[config.mk]
export PLATFORM = asap7
export DESIGN_NAME = alu_operand_sequencer_flat
export DESIGN_NICKNAME = d
export VERILOG_FILES = /design/src/rtl/alu_operand_sequencer_if.sv /design/src/rtl/alu_operand_sequencer.sv /design/src/flat_wrapper.sv
export SDC_FILE = /design/constraint.sdc
export NUM_CORES = 1
export LEC_CHECK = 0
export BUFFER_PORTS_ARGS = -buffer_cell BUFx2_ASAP7_75t_R
export CORE_ASPECT_RATIO = 0.5
export CORE_MARGIN = 1.5
export CORE_UTILIZATION = 25
export CORNER = TC
export DETAILED_ROUTE_END_ITERATION = 6
export PLACE_DENSITY = 0.46
export SYNTH_ARGS = -nofsm -noshare
export SYNTH_HDL_FRONTEND = slang
export SYNTH_SLANG_ARGS = --single-unit
[constraint.sdc]
# times in ps, capacitances in fF
create_clock -name clk -period 260 [get_ports clk]
set_input_delay 26 -clock clk [delete_from_list [all_inputs] [get_ports clk]]
set_output_delay 26 -clock clk [all_outputs]
set_load 2 [all_outputs]
[src/rtl/alu_operand_sequencer_if.sv]
// ALU-side bus of the operand sequencer: registered operands and control
// code going out to the ALU, combinational result and flags coming back.
interface alu_operand_sequencer_if #(
  parameter int N = 3
);
  logic [N-1:0] a;
  logic [N-1:0] b;
  logic [3:0]   alu_ctrl;
  logic [N-1:0] alu_result;
  logic         alu_z;
  logic         alu_n;
  logic         alu_v;
  logic         alu_c;

  // Sequencer side: drives operands/control, reads result/flags.
  modport master (
    output a, b, alu_ctrl,
    input  alu_result, alu_z, alu_n, alu_v, alu_c
  );

  // ALU side: reads operands/control, drives result/flags.
  modport slave (
    input  a, b, alu_ctrl,
    output alu_result, alu_z, alu_n, alu_v, alu_c
  );
endinterface

[src/rtl/alu_operand_sequencer.sv]
// alu_operand_sequencer: button-driven front end for the ALU lab datapath.
// Each accepted button press loads operand A, operand B, then the ALU control
// code from the switches; the next press returns to operand A entry. One cycle
// after the control code is loaded the ALU result and flags are captured.
// Optional feature: define ALU_SEQ_DEBOUNCE_EN to compile in the button
// debounce counter (DEBOUNCE_CYCLES stable cycles per level change).
module alu_operand_sequencer #(
  parameter int N               = 3,
  parameter int DEBOUNCE_CYCLES = 250000
) (
  input  logic                  clk,
  input  logic                  rst_n,
  input  logic [3:0]            sw,
  input  logic                  btn_n,
  alu_operand_sequencer_if.master alu,
  output logic [N-1:0]          result_q,
  output logic [3:0]            flags_q,
  output logic [1:0]            step,
  output logic                  valid
);

  localparam logic [1:0] S_A   = 2'd0;
  localparam logic [1:0] S_B   = 2'd1;
  localparam logic [1:0] S_OP  = 2'd2;
  localparam logic [1:0] S_RUN = 2'd3;

  logic [3:0] sw_meta_reg;
  logic [3:0] sw_sync_reg;
  logic       btn_meta_reg;
  logic       btn_sync_reg;
  logic       level;           // conditioned button level (active-low)
  logic       level_prev_reg;
  logic       press_reg;       // one-cycle press event
  logic [1:0] state_reg;
  logic       capture_reg;     // high during the first cycle in S_RUN

  // Two-flop synchronizers for the asynchronous switches and button.
  always_ff @(posedge clk) begin
    if (!rst_n) begin
      sw_meta_reg  <= '0;
      sw_sync_reg  <= '0;
      btn_meta_reg <= 1'b1;
      btn_sync_reg <= 1'b1;
    end else begin
      sw_meta_reg  <= sw;
      sw_sync_reg  <= sw_meta_reg;
      btn_meta_reg <= btn_n;
      btn_sync_reg <= btn_meta_reg;
    end
  end

`ifdef ALU_SEQ_DEBOUNCE_EN
  localparam int CNT_W = $clog2(DEBOUNCE_CYCLES + 1);

  logic             level_reg;
  logic [CNT_W-1:0] db_cnt_reg;

  // Debounce: adopt the new level only after it has differed for
  // DEBOUNCE_CYCLES consecutive cycles; any return restarts the count.
  always_ff @(posedge clk) begin
    if (!rst_n) begin
      level_reg  <= 1'b1;
      db_cnt_reg <= '0;
    end else if (btn_sync_reg != level_reg) begin
      if (db_cnt_reg == CNT_W'(DEBOUNCE_CYCLES - 1)) begin
        level_reg  <= btn_sync_reg;
        db_cnt_reg <= '0;
      end else begin
        db_cnt_reg <= db_cnt_reg + 1'b1;
      end
    end else begin
      db_cnt_reg <= '0;
    end
  end

  assign level = level_reg;
`else
  // No filter in this build: the synchronized button is the conditioned
  // level. The parameter term is constant false and only keeps the unused
  // debounce length visible to readers of this branch.
  assign level = btn_sync_reg | (DEBOUNCE_CYCLES < 0);
`endif

  // Falling-edge detector on the conditioned level: one pulse per press.
  always_ff @(posedge clk) begin
    if (!rst_n) begin
      level_prev_reg <= 1'b1;
      press_reg      <= 1'b0;
    end else begin
      level_prev_reg <= level;
      press_reg      <= level_prev_reg & ~level;
    end
  end

  // Step FSM: load operands/control on presses, capture ALU output once.
  always_ff @(posedge clk) begin
    if (!rst_n) begin
      state_reg    <= S_A;
      capture_reg  <= 1'b0;
      alu.a        <= '0;
      alu.b        <= '0;
      alu.alu_ctrl <= '0;
      result_q     <= '0;
      flags_q      <= '0;
      valid        <= 1'b0;
    end else begin
      capture_reg <= 1'b0;
      case (state_reg)
        S_A: begin
          if (press_reg) begin
            alu.a     <= sw_sync_reg[N-1:0];
            state_reg <= S_B;
          end
        end
        S_B: begin
          if (press_reg) begin
            alu.b     <= sw_sync_reg[N-1:0];
            state_reg <= S_OP;
          end
        end
        S_OP: begin
          if (press_reg) begin
            alu.alu_ctrl <= sw_sync_reg;
            capture_reg  <= 1'b1;
            state_reg    <= S_RUN;
          end
        end
        S_RUN: begin
          // The ALU has had a full cycle on the new operands by now.
          if (capture_reg) begin
            result_q <= alu.alu_result;
            flags_q  <= {alu.alu_z, alu.alu_n, alu.alu_v, alu.alu_c};
            valid    <= ~press_reg;
          end
          if (press_reg) begin
            valid     <= 1'b0;
            state_reg <= S_A;
          end
        end
        default: state_reg <= S_A;
      endcase
    end
  end

  assign step = state_reg;

endmodule
[src/flat_wrapper.sv]
// flat-port wrapper written by rule: the top's interface ports become plain ports
module alu_operand_sequencer_flat 
#(
  parameter int N               = 3,
  parameter int DEBOUNCE_CYCLES = 250000
)
  (clk, rst_n, sw, btn_n, result_q, flags_q, step, valid, alu_a, alu_b, alu_alu_ctrl, alu_alu_result, alu_alu_z, alu_alu_n, alu_alu_v, alu_alu_c);
  alu_operand_sequencer_if #(.N(N)) alu_i ();
  input  logic clk;
  input  logic rst_n;
  input  logic [3:0] sw;
  input  logic btn_n;
  output logic [N-1:0] result_q;
  output logic [3:0] flags_q;
  output logic [1:0] step;
  output logic valid;
  output wire logic [$bits(alu_i.a)-1:0] alu_a;
  output wire logic [$bits(alu_i.b)-1:0] alu_b;
  output wire logic [$bits(alu_i.alu_ctrl)-1:0] alu_alu_ctrl;
  input wire logic [$bits(alu_i.alu_result)-1:0] alu_alu_result;
  input wire logic [$bits(alu_i.alu_z)-1:0] alu_alu_z;
  input wire logic [$bits(alu_i.alu_n)-1:0] alu_alu_n;
  input wire logic [$bits(alu_i.alu_v)-1:0] alu_alu_v;
  input wire logic [$bits(alu_i.alu_c)-1:0] alu_alu_c;
  assign alu_a = alu_i.a;
  assign alu_b = alu_i.b;
  assign alu_alu_ctrl = alu_i.alu_ctrl;
  assign alu_i.alu_result = alu_alu_result;
  assign alu_i.alu_z = alu_alu_z;
  assign alu_i.alu_n = alu_alu_n;
  assign alu_i.alu_v = alu_alu_v;
  assign alu_i.alu_c = alu_alu_c;
  alu_operand_sequencer #(.N(N), .DEBOUNCE_CYCLES(DEBOUNCE_CYCLES)) u_core (.clk(clk), .rst_n(rst_n), .sw(sw), .btn_n(btn_n), .alu(alu_i), .result_q(result_q), .flags_q(flags_q), .step(step), .valid(valid));
endmodule
Yosys cells after proc, flatten, opt, wreduce, memory -nomap -nowiden
Cells that the tools add are included.
{"block": "totals", "inputBits": 14, "output_inout_bits": 20, "elab_cells": 41, "register_bits": 33}
{"block": "op_classes", "bitwise": 3, "reduce_logical": 9, "n_mux": 8, "eq_ne": 7}
{"operator": "AND reduction 2 bit", "n": 6}
{"operator": "two-way mux 2 bit", "n": 4}
{"operator": "inequality test 2 x 1 -> 1 bit, second input constant", "n": 4}
{"operator": "one-hot mux 2 bit (4 select lines)", "n": 1}
{"operator": "equality test 2 bit, second input constant", "n": 2}
{"operator": "AND reduction 4 bit", "n": 1}
{"operator": "two-way mux 1 bit", "n": 3}
{"operator": "equality test 2 x 1 -> 1 bit, second input constant", "n": 1}
{"operator": "zero test 2 bit", "n": 1}
{"operator": "inverter 1 bit", "n": 2}
{"operator": "nonzero test 2 bit", "n": 1}
{"operator": "bitwise AND 1 bit", "n": 1}

Longest topological paths before layout
Gate-level depths: netlist (run 1).
{"block": "depth", "word_depth": 3, "ltp_mapped": 5, "depth_no_buf": 3}

Least setup slack after synthesis (run 1)
No wires, ideal clock.
{"block": "synth_timing", "path_type": "flip-flop to flip-flop", "startpoint": "register u_core.state_reg[0], in the netlist u_core.step[0]", "endpoint": "register u_core.flags_q[1]", "t_arrival_ps": 184.4, "path_buffers": 2, "path_slack_ps": 55.5, "path_stages_with_launch": 6, "setup_time_ps": 20.1, "cell_sequence": "DFFHQNx1 -> OR3x1 -> BUFx6f -> BUFx6f -> NAND2x1 -> OA211x2"}
{"block": "synth_via", "elab_chain_cells": 2}
{"item": "from (decl)", "line_no": "alu_operand_sequencer.sv:34", "text": "logic [1:0] state_reg;"}
{"item": "from (signal assigned)", "line_no": "alu_operand_sequencer.sv:98", "text": "state_reg <= S_A;"}
{"item": "from (signal assigned)", "line_no": "alu_operand_sequencer.sv:112", "text": "state_reg <= S_B;"}
{"item": "from (signal assigned)", "line_no": "alu_operand_sequencer.sv:118", "text": "state_reg <= S_OP;"}
{"item": "equality test 2 bit", "line_no": "alu_operand_sequencer.sv:108", "text": "case (state_reg)"}
{"item": "AND reduction 2 bit (no line)"}
{"item": "to (signal assigned)", "line_no": "alu_operand_sequencer.sv:132", "text": "flags_q <= {alu.alu_z, alu.alu_n, alu.alu_v, alu.alu_c};"}
{"item": "to (decl)", "line_no": "alu_operand_sequencer.sv:17", "text": "output logic [3:0] flags_q,"}
No other way between the ends.
A chain may end at the register's enable or synchronous reset.

Worst setup path after layout (run 1)
{"block": "layout_timing", "startpoint": "register u_core.state_reg[1], in the netlist u_core.step[1]", "endpoint": "output port step[1]"}
{"item": "to (decl)", "line_no": "flat_wrapper.sv:15", "text": "output logic [1:0] step;"}
No word-level cell between the ends.

==> summary.md, run 1 <==
| Metric | Value |
|---|---|
| WL M2 | 129 um |
| Port bufs | 33 |
| H-tree depth | 2 |
| Share of post-route cells with drive strength above 1 | 0.4826 |
| Sink Count | 33 |
| CP top delay family | buffers and inverters |
| Tmin final | 243.6 ps |
| Post-synthesis cell area | 17.25 sq um |
| RSZ-0062 raised after global routing | false |
| DR WL M3 | 132 um |
| Fillers | 319 |
| Post-Place Cells | 194 |
| Area Growth Syn to Fin | 30.26% |
| Slew Limit Fails | 0 |
| First-pass GRT wire length | 477 um |
| Post-Syn Instances | 123 |
| Grt total ovfl | 0 |
| Chip width | 14.75 um |
| GRT Total Usage | 0.02967 |
| Synthesized Nets | 137 |
| Min-Delay Path Class | input port to flop |
| Peak supply drop | 0.003734 V |
| Drt total wl | 301 um |
| Post-synthesis sequential area ratio | 0.5579 |
| Register area | 9.623 sq um |
| Vias in the first global route | 1058 |
| ANT cells | 0 |
| Setup Skew | 2.487 ps |
| M4 WL | 19 um |
| Most frequent cells in the layout | 45 x BUFx2, 33 x DFFHQNx1, 25 x INVx1 |
| Place WS | 37.30 ps |
| Crit-path max cell delay | 73 ps |
| CTS Root Cell | BUFx4 |
| Post-DR wirelength/cell | 1.407 um |
| DRC | 0 |
| Kind of start point of the critical path | flop |
| Max clock buf depth | 2 |
| Largest net degree at the start of global routing | 26 |
| Slowest cell on the critical path | DFFHQNx1 |
| Yosys cell types | 18 |
| Buf/Inv on CP | 3 |
| Nets@finish | 185 |
| Leakage | 21.33 nW |
| Non-filler instance count after layout | 214 |
| CP Class | flop to primary output |
| DR iter-0 viols | 35 |
| Site row count | 21 |
| HPWL Detailed | 228.3 um |
| Clk Latency, worst-skew pair | 54 ps |
| CP Data Required Time | 234 ps |
| Post-CTS Setup Inserts | 0 |
| Worst-path cell chain | BUFx3 > INVx1 > BUFx2 |
| Pwr Total | 303.6 uW |
| Crit end category | primary output |
| Flops & latches, synth | 33 |
| Slew headroom | 0.6053 |
| Final WS setup | 16.38 ps |
| F_max | 4105 MHz |
| Core outline area | 66.44 sq um |
| Drt pass-1 iters | 4 |
| Outcome | finished, final reports clean |
| Most common cell after layout, fill and taps aside | BUFx2 |
| TritonCTS Buffers | 5 |
| Starting density of the core | 0.2596 |
| TritonCTS clock tree | done |
| Die height | 8.873 um |
| TNS Setup | 0 ps |
| Fin Hold WS | 4.389 ps |
| Hold Path Stages | 3 |
| Syn_area_per_cell | 0.1402 sq um |
| Crit-path max FO | 7 |
| Clock-pin transition on the worst setup and hold timing paths | 22 ps |
| I/O pins | 34 |
| Finish-stage setup viols | 0 |
| Worst path arrival time | 218 ps |
| Final hold vios | 0 |
| GP Congestion | 0.4860 |
| PwrDens | 13510 mW/mm^2 |
| Max-Cap Viols | 0 |
| Tightest Pin Transition | 126.3 ps |
| DIE AREA | 130.8 sq um |
| R2R depth | 3 |
| Crit share post-route | 0.9370 |
| Antenna violation net count after detailed routing | 0 |
| Vias | 1118 |
| Vias per std cell | 5.224 |
| Syn. warnings | 1 |
| Cell count along the critical path | 3 |
| Multi-input logic area | 5.803 sq um |
## power breakdown
group          switching, mW  internal (mW)
combinational        0.00711        0.00901
clock                 0.0570         0.0769
sequential           0.00139          0.152
## area by class of cell
type / instances / area share
clock inverter: 2 / 0.007787
multi-input combinational: 57 / 0.2583
sequential: 33 / 0.4283
timing repair buffer: 48 / 0.1577
clock buffer: 6 / 0.04218
tap: 42 / 0.05451
inverter: 26 / 0.05127
## path summary, 6_finish.rpt
path / end / from / slack, ps
max: step[1] / u_core.step[1]$_SDFFE_PN0P_ / 16
min: u_core.sw_meta_reg[0]$_SDFF_PN0_ / sw[0] / 4
max reg2reg: u_core.flags_q[0]$_SDFFE_PN0P_ / u_core.step[1]$_SDFFE_PN0P_ / 39
min reg2reg: u_core.btn_sync_reg$_SDFF_PN1_ / u_core.btn_meta_reg$_SDFF_PN1_ / 46
## what timing repair did
action	CTS	global route
hold buffers	5	7
endpoints found under the hold margin	5	7
gates resized for setup	0	0
## through the flow
step	instance area (sq um)	util
final	22.47	0.3382
after global routing	22.47	0.3382
after CTS	21.96	0.3305
after floorplan	17.25	-
after global placement	20.47	0.3081
after detailed placement	20.47	0.3081
## synthesized netlist by cell type
cell type  number  area [sq um]
AND2x2          6        0.5249
AND3x1          2        0.1750
AO21x1          3        0.2624
AOI21x1         1        0.1166
AOI221x1        1        0.2041
BUFx2           4        0.2916
BUFx3           1       0.08748
BUFx6f          2        0.2916
DFFHQNx1       33         9.623
INVx1          25         1.094
INVx2           1       0.05832
NAND2x1        10        0.8748
NOR2x1          6        0.5249
OA211x2        17         1.983
OR2x2           2        0.1750
OR3x1           1       0.08748
OR4x1           7        0.7144
XOR2x2          1        0.1604
## kinds of logic (layout without fill, tap and decap cells)
kind of cell              Yosys count  after routing  share of synthesized area
AOI/OAI and AO/OA                  22             22                     0.1488
and+or+nand+nor                    34             34                     0.1784
buffers and inverters              33             82                     0.1057
xor gates and xnor gates            1              1                   0.009298
DFF                                33             33                     0.5579
## metal layers
| metal | GRT usage | part of all wire |
|---|---|---|
| M7 | 0 | 0 |
| M6 | 0 | 0 |
| M5 | 0.01858 | 0.063 |
| M4 | 0.01467 | 0.063 |
| M3 | 0.05210 | 0.44 |
| M2 | 0.06184 | 0.43 |
## worst min-delay path: cells and delay by family
family	cells	cell delay, ps
AND/OR/NAND/NOR	1	17
buffers and inverters	2	31
(Power assumes the default switching activity.)
==> run 2, diff against run 1 <==
--- a/config.mk
+++ b/config.mk
@@ -5,6 +5,7 @@
 export SDC_FILE = /design/constraint.sdc
 export NUM_CORES = 1
 export LEC_CHECK = 0
+export ABC_AREA = 1
 export BUFFER_PORTS_ARGS = -buffer_cell BUFx2_ASAP7_75t_R
 export CORE_ASPECT_RATIO = 0.5
 export CORE_MARGIN = 1.5
==> run 2 against run 1 <==
Compared with the run above:
- utilization is 1.9 points lower
- critical path depth is 1 lower
- first-iteration DRC count is 14% lower
- routed wire length is 16% higher
- area after synthesis is 17% higher
- global-route usage is 0.16 points higher
- sequential power hardly changed
- combinational power is 7% higher
- clock skew is 0.60 ps higher
- critical endpoint unchanged
==> summary.md, run 2 <==
| Metric | Value |
|---|---|
| First-pass GRT wire length | 570 um |
| Drt total wl | 348 um |
| Sw Pwr | 65.40 uW |
| RSZ-0062 raised after global routing | false |
| Vias | 1224 |
| Async set-reset flop share out of synthesis | 0 |
| XOR/XNOR Fraction of Synth Area | 0 |
| Slowest cell on the critical path | DFFHQNx1 |
| Hold endpoint | u_core.result_q[2]$_SDFFE_PN0P_ |
| Finish-stage setup viols | 0 |
| DRC | 0 |
| Most common cell after layout, fill and taps aside | BUFx2 |
| Share of post-route cells with drive strength above 1 | 0.3404 |
| Worst path arrival time | 187 ps |
| Crit share post-route | 0.8178 |
| Clock-pin transition on the worst setup and hold timing paths | 21 ps |
| Logic gate share of total power | 0.056 |
| Vias in the first global route | 1237 |
| TNS Setup | 0 ps |
| Most repeated cell in the gate-level netlist after synthesis | DFFHQNx1 |
| Slew headroom | 0.5392 |
| ANT cells | 0 |
| Core outline area | 78.47 sq um |
| HPWL Detailed | 277.5 um |
| Hold Crit Start | alu_alu_result[2] |
| H-tree depth | 2 |
| Fillers | 384 |
| DR iter-0 viols | 30 |
| Post-synth top area share | 0.4772 |
| Grt total ovfl | 0 |
| TritonCTS clock tree | done |
| Synth top area cells | DFFHQNx1 48%, NAND3x1 11%, AOI21x1 8.7%, NOR2x1 6.1%, INVx1 5.4% |
| I/O pins | 34 |
| Kind of start point of the critical path | flop |
| Syn_area_per_cell | 0.1400 sq um |
| Pwr Total | 307.0 uW |
| Outcome | finished, final reports clean |
| Hold Path Stages | 3 |
| Non-filler instance count after layout | 234 |
| Compound-Gate Fraction of Synth Area | 0.1800 |
| WL M2 | 143 um |
| Tmin final | 212.6 ps |
| Reg2reg end | u_core.flags_q[1]$_SDFFE_PN0P_ |
| TritonCTS Buffers | 5 |
| Final Util | 0.3192 |
| Clk Latency, worst-skew pair | 55 ps |
| Drt pass-1 iters | 2 |
| Synth area leader | DFFHQNx1 |
| Final hold vios | 0 |
| GP Congestion | 0.4835 |
| Site row count | 23 |
| Chip width | 15.70 um |
| Post-synthesis sequential area ratio | 0.4772 |
| Reg power frac | 0.502 |
| Die height | 9.350 um |
| CP Class | flop to primary output |
| Commonest cells in the netlist | 33 x DFFHQNx1, 25 x INVx1, 15 x AOI21x1, 14 x NAND3x1, 14 x NOR2x1 |
| Internal | 241.6 uW |
| Largest family of logic cells by synthesized area | simple AND/OR/NAND/NOR gates |
| Post-Syn Instances | 144 |
| R2R depth | 3 |
| Post-CTS Resized | 0 |
| Antenna violation net count after detailed routing | 0 |
| Max-Cap Viols | 0 |
| Crit-path max FO | 5 |
| Syn. warnings | 1 |
| Ys flop type | DFFHQNx1 |
| Peak supply drop | 0.004251 V |
| Port bufs | 33 |
| DIE AREA | 146.8 sq um |
| Largest net degree at the start of global routing | 16 |
| Crit end category | primary output |
| Starting density of the core | 0.2570 |
| Nets@finish | 201 |
| GRT Total Usage | 0.03126 |
| Switching Share | 0.2130 |
| Simple-gate area share of the yosys netlist | 0.2430 |
| Worst-path cell chain | INVx2 > BUFx2 |
| PwrDens | 12260 mW/mm^2 |
| Post-DR wirelength/cell | 1.487 um |
| Adder-cell area share of the yosys netlist | 0 |
| Tightest Pin Transition | 147.5 ps |
| Max clock buf depth | 2 |
| CTS Root Cell | BUFx4 |
| Setup Skew | 3.091 ps |
| F_max | 4703 MHz |
| Sink Count | 33 |
| CP Data Required Time | 234 ps |
| Leakage | 21.91 nW |
| Area Growth Syn to Fin | 24.22% |
| Post-Place Cells | 220 |
| Yosys cell types | 19 |
| Slew Limit Fails | 0 |
| Most frequent cells in the layout | 39 x BUFx2, 33 x DFFHQNx1, 25 x INVx1 |
| Flops & latches, synth | 33 |
| DR WL M3 | 155 um |
| Synthesized Nets | 158 |
| Flop2flop setup slack | 48 ps |
| M4 WL | 30 um |
| Crit-path max cell delay | 81 ps |
| Min-Delay Path Class | input port to flop |
| Vias per std cell | 5.231 |
| Post-synthesis cell area | 20.16 sq um |
| Clock share of power | 0.442 |
| Critical R2R Launch | u_core.step[0]$_SDFFE_PN0P_ |
-- run 2: cell types whose count changed after synthesis, sizes merged, moves of 6 or more --
cell,previous run,this run
OR4,7,0
NOR2,6,16
OA211,17,0
AO21,3,11
OAI21,0,7
NAND2,10,4
AOI21,1,15
NAND3,0,14
-- run 2: how the worst max path moves through the flow --
stage	startpoint	endpoint	slack [ps]
after floorplan	u_core.step[0]$_SDFFE_PN0P_	u_core.flags_q[1]$_SDFFE_PN0P_	62
after global placement	u_core.step[0]$_SDFFE_PN0P_	u_core.alu.a[1]$_SDFFE_PN0P_	51
after detailed placement	u_core.step[0]$_SDFFE_PN0P_	u_core.result_q[2]$_SDFFE_PN0P_	48
after CTS	u_core.step[1]$_SDFFE_PN0P_	step[1]	45
after global routing	u_core.step[1]$_SDFFE_PN0P_	step[1]	40
final	u_core.step[1]$_SDFFE_PN0P_	step[1]	47
-- run 2: layout make-up --
| cell class | count | area, sq um | share of cell area |
|---|---|---|---|
| clock inverter | 1 | 0.07290 | 0.002910 |
| inverter | 27 | 1.225 | 0.04889 |
| clock buffer | 7 | 1.064 | 0.04249 |
| multi-input combinational | 77 | 8.529 | 0.3405 |
| sequential | 33 | 9.623 | 0.3842 |
| tap | 46 | 1.341 | 0.05355 |
| timing repair buffer | 43 | 3.193 | 0.1275 |
-- run 2: kinds of logic (layout without fill, tap and decap cells) --
group | Yosys count | in the layout
compound gates | 34 | 34
buf+inv | 34 | 78
flops | 33 | 33
simple gates | 43 | 43
-- run 2: power by group through the flow --
stage               sequential, mW  clock [mW]  combinational (mW)
detailed placement           0.160           0              0.0162
finish                       0.154       0.136              0.0173
global placement             0.160           0              0.0162
floorplan                    0.160           0              0.0106
CTS                          0.154       0.139              0.0177
global route                 0.154       0.144              0.0185
-- run 2: layer usage --
layer,vias up,track usage,part of all wire
M4,24,0.01690,0.086
M2,613,0.06328,0.41
M6,0,0,0
M3,55,0.05824,0.45
M5,0,0.01511,0.052
M1,532,-,-
M7,-,0,0
-- run 2: what timing repair did --
item | 4_1_cts | 5_1_grt
endpoints found under the hold margin | 6 | 0
setup buffers | 0 | 0
hold buffers | 6 | 0
setup endpoints to repair | 0 | 0
-- run 2: stage by stage --
stage	instance area, sq um	hold WS [ps]	worst slack, ps
floorplan	20.16	32.05	62.11
global route	25.05	0.3343	40.03
CTS	25.05	0.2577	44.61
detailed placement	23.47	46.42	47.56
global placement	23.47	45.86	51.42
finish	25.05	1.022	47.37
-- run 2: critical path: cells and delay by family (launching register included) --
family                 cells  cell delay (ps)
buffers and inverters      2               51
DFF                        1               81
==> run 3, diff against run 2 <==
--- a/config.mk
+++ b/config.mk
@@ -12,7 +12,7 @@
 export CORE_UTILIZATION = 25
 export CORNER = TC
 export DETAILED_ROUTE_END_ITERATION = 6
-export PLACE_DENSITY = 0.46
+export PLACE_DENSITY = 0.47
 export SYNTH_ARGS = -nofsm -noshare
 export SYNTH_HDL_FRONTEND = slang
 export SYNTH_SLANG_ARGS = --single-unit
==> constraint.sdc (replaced) <==
# times in ps, capacitances in fF
create_clock -name clk -period 172 [get_ports clk]
set_input_delay 17.2 -clock clk [delete_from_list [all_inputs] [get_ports clk]]
set_output_delay 17.2 -clock clk [all_outputs]
set_load 2 [all_outputs]
==> run 3 against run 2 <==
Compared with the run above:
- the run now ends with negative setup slack unresolved
- setup slack got worse by 69 ps
- final area increased by 15%
- combinational power increased by 110%
- critical path type unchanged
- power increased by 38%
- global-route usage increased by 0.13 points
==> summary.md, run 3 (same netlist as run 2, synthesis figures left out) <==
| Metric | Value |
|---|---|
| Starting density of the core | 0.2570 |
| Post-DR wirelength/cell | 1.375 um |
| CP top delay family | buffers and inverters |
| Die height | 9.350 um |
| Vias | 1343 |
| Worst-path cell chain | BUFx3 > INVx3 > BUFx6f > BUFx6f |
| Reg2reg end | u_core.alu.b[1]$_SDFFE_PN0P_ |
| Crit end category | primary output |
| Tmin final | 193.3 ps |
| Hold endpoint | u_core.flags_q[3]$_SDFFE_PN0P_ |
| Crit-path max cell delay | 57 ps |
| Worst path arrival time | 176 ps |
| Outcome | finished with violations |
| ANT cells | 0 |
| HPWL Detailed | 282.9 um |
| Drt total wl | 367 um |
| R2R depth | 5 |
| TritonCTS Buffers | 5 |
| Critical R2R Launch | u_core.step[0]$_SDFFE_PN0P_ |
| Clock-pin transition on the worst setup and hold timing paths | 20 ps |
| Most frequent cells in the layout | 49 x BUFx2, 31 x DFFHQNx1, 25 x INVx1 |
| Hold Crit Start | alu_alu_z |
| Multi-input logic area | 9.156 sq um |
| First-pass GRT wire length | 601 um |
| Buf/Inv on CP | 4 |
| RSZ-0062 raised after global routing | true |
| F_max | 5175 MHz |
| Largest net degree at the start of global routing | 11 |
| Fin Hold WS | 7.995 ps |
| Register area | 9.652 sq um |
| Vias in the first global route | 1354 |
| Final hold vios | 0 |
| Antenna violation net count after detailed routing | 0 |
| Non-filler instance count after layout | 267 |
| Peak supply drop | 0.004921 V |
| Area Growth Syn to Fin | 43.17% |
| Final WS setup | -21.25 ps |
| Most frequent cell on the critical path | BUFx6f |
| Flop2flop setup slack | -4 ps |
| Slew Limit Fails | 0 |
| DRC | 0 |
| Max clock buf depth | 2 |
| Chip width | 15.70 um |
| Clk Latency, worst-skew pair | 54 ps |
| Grt total ovfl | 0 |
| Max-Cap Viols | 0 |
| CP Class | flop to primary output |
| GP Congestion | 0.4905 |
| H-tree depth | 2 |
| PwrDens | 14690 mW/mm^2 |
| Kind of start point of the critical path | flop |
| DR iter-0 viols | 28 |
| CTS Root Cell | BUFx4 |
| Tightest Pin Transition | 67.54 ps |
| Fillers | 406 |
| DIE AREA | 146.8 sq um |
| Vias per std cell | 5.030 |
| Finish-stage setup viols | 16 |
| I/O pins | 34 |
| Post-Place Cells | 232 |
| Slowest cell on the critical path | DFFHQNx1 |
| Min-Delay Path Class | input port to flop |
| TritonCTS clock tree | done |
| GRT Total Usage | 0.03260 |
| Slew headroom | 0.7889 |
| Share of post-route cells with drive strength above 1 | 0.4796 |
| Drt pass-1 iters | 2 |
| Core outline area | 78.47 sq um |
| Leakage | 29.59 nW |
| Nets@finish | 235 |
| Most common cell after layout, fill and taps aside | BUFx2 |
| Setup Skew | 2.449 ps |
| Crit share post-route | 1.124 |
| Crit-path max FO | 2 |
| Port bufs | 33 |
| Sink Count | 33 |
| Site row count | 23 |
| Hold Path Stages | 4 |
| CP Data Required Time | 155 ps |
| Failing checks | negative setup slack |
==> run 3: where the power goes <==
group,total (mW),switching (mW),internal [mW]
Clock,0.155,0.0758,0.0792
Sequential,0.233,0.00224,0.230
Combinational,0.0367,0.0177,0.0190
==> run 3: layout make-up <==
cell class	count	share of cell area
Sequential cell	33	0.3343
Multi-Input combinational cell	77	0.3172
Timing Repair Buffer	77	0.2308
Tap cell	46	0.04646
Inverter	27	0.04394
Clock buffer	6	0.02475
Clock inverter	1	0.002525
==> run 3: per-stage QoR <==
step           cell area (sq um)  utilization  TNS, ps  power, mW  setup WS [ps]
2_1_floorplan              20.37            -   -60.68     0.2576         -9.831
3_3_place_gp               24.84       0.3166   -75.60     0.2682         -11.25
3_5_place_dp               24.84       0.3166   -90.84     0.2683         -13.74
5_1_grt                    28.87       0.3679   -163.9     0.4389         -26.98
6_report                   28.87       0.3679   -67.66     0.4242         -21.25
4_1_cts                    28.45       0.3625   -69.69     0.4286         -22.39
==> run 3: routing by layer <==
layer / wire length [um] / GRT usage / vias to the layer above / part of all wire
M1: - / - / 597 / -
M3: 168 / 0.06183 / 48 / 0.46
M4: 22 / 0.01663 / 27 / 0.060
M5: 17 / 0.01454 / 0 / 0.046
M2: 159 / 0.06663 / 671 / 0.43
M6: 0 / 0 / 0 / 0
M7: 0 / 0 / - / 0
==> run 3: repair_timing <==
action / CTS / global route
pin swaps: 1 / 4
resized for setup: 22 / 3
setup endpoints to repair: 13 / 21
setup buffers: 7 / 4
cloned: 1 / 0
endpoints found under the hold margin: 13 / 1
hold buffers: 17 / 1
==> run 3: tightest hold or removal path: cells and delay by family <==
family                 cells  cell delay, ps
AOI/OAI and AO/OA          1              10
buffers and inverters      2              33
and+or+nand+nor            1              16
==> run 3: how the worst max path moves through the flow <==
stage	startpoint	end	slack (ps)	depth (start not counted)
4_1_cts	u_core.step[1]$_SDFFE_PN0P_	step[1]	-22	4
3_3_place_gp	u_core.step[1]$_SDFFE_PN0P_	u_core.alu.alu_ctrl[2]$_SDFFE_PN0P_	-11	5
6_report	u_core.step[1]$_SDFFE_PN0P_	step[1]	-21	4
2_1_floorplan	u_core.step[0]$_SDFFE_PN0P_	u_core.alu.a[0]$_SDFFE_PN0P_	-10	4
5_1_grt	u_core.step[1]$_SDFFE_PN0P_	step[1]	-27	4
3_5_place_dp	u_core.step[1]$_SDFFE_PN0P_	u_core.alu.alu_ctrl[0]$_SDFFE_PN0P_	-14	5
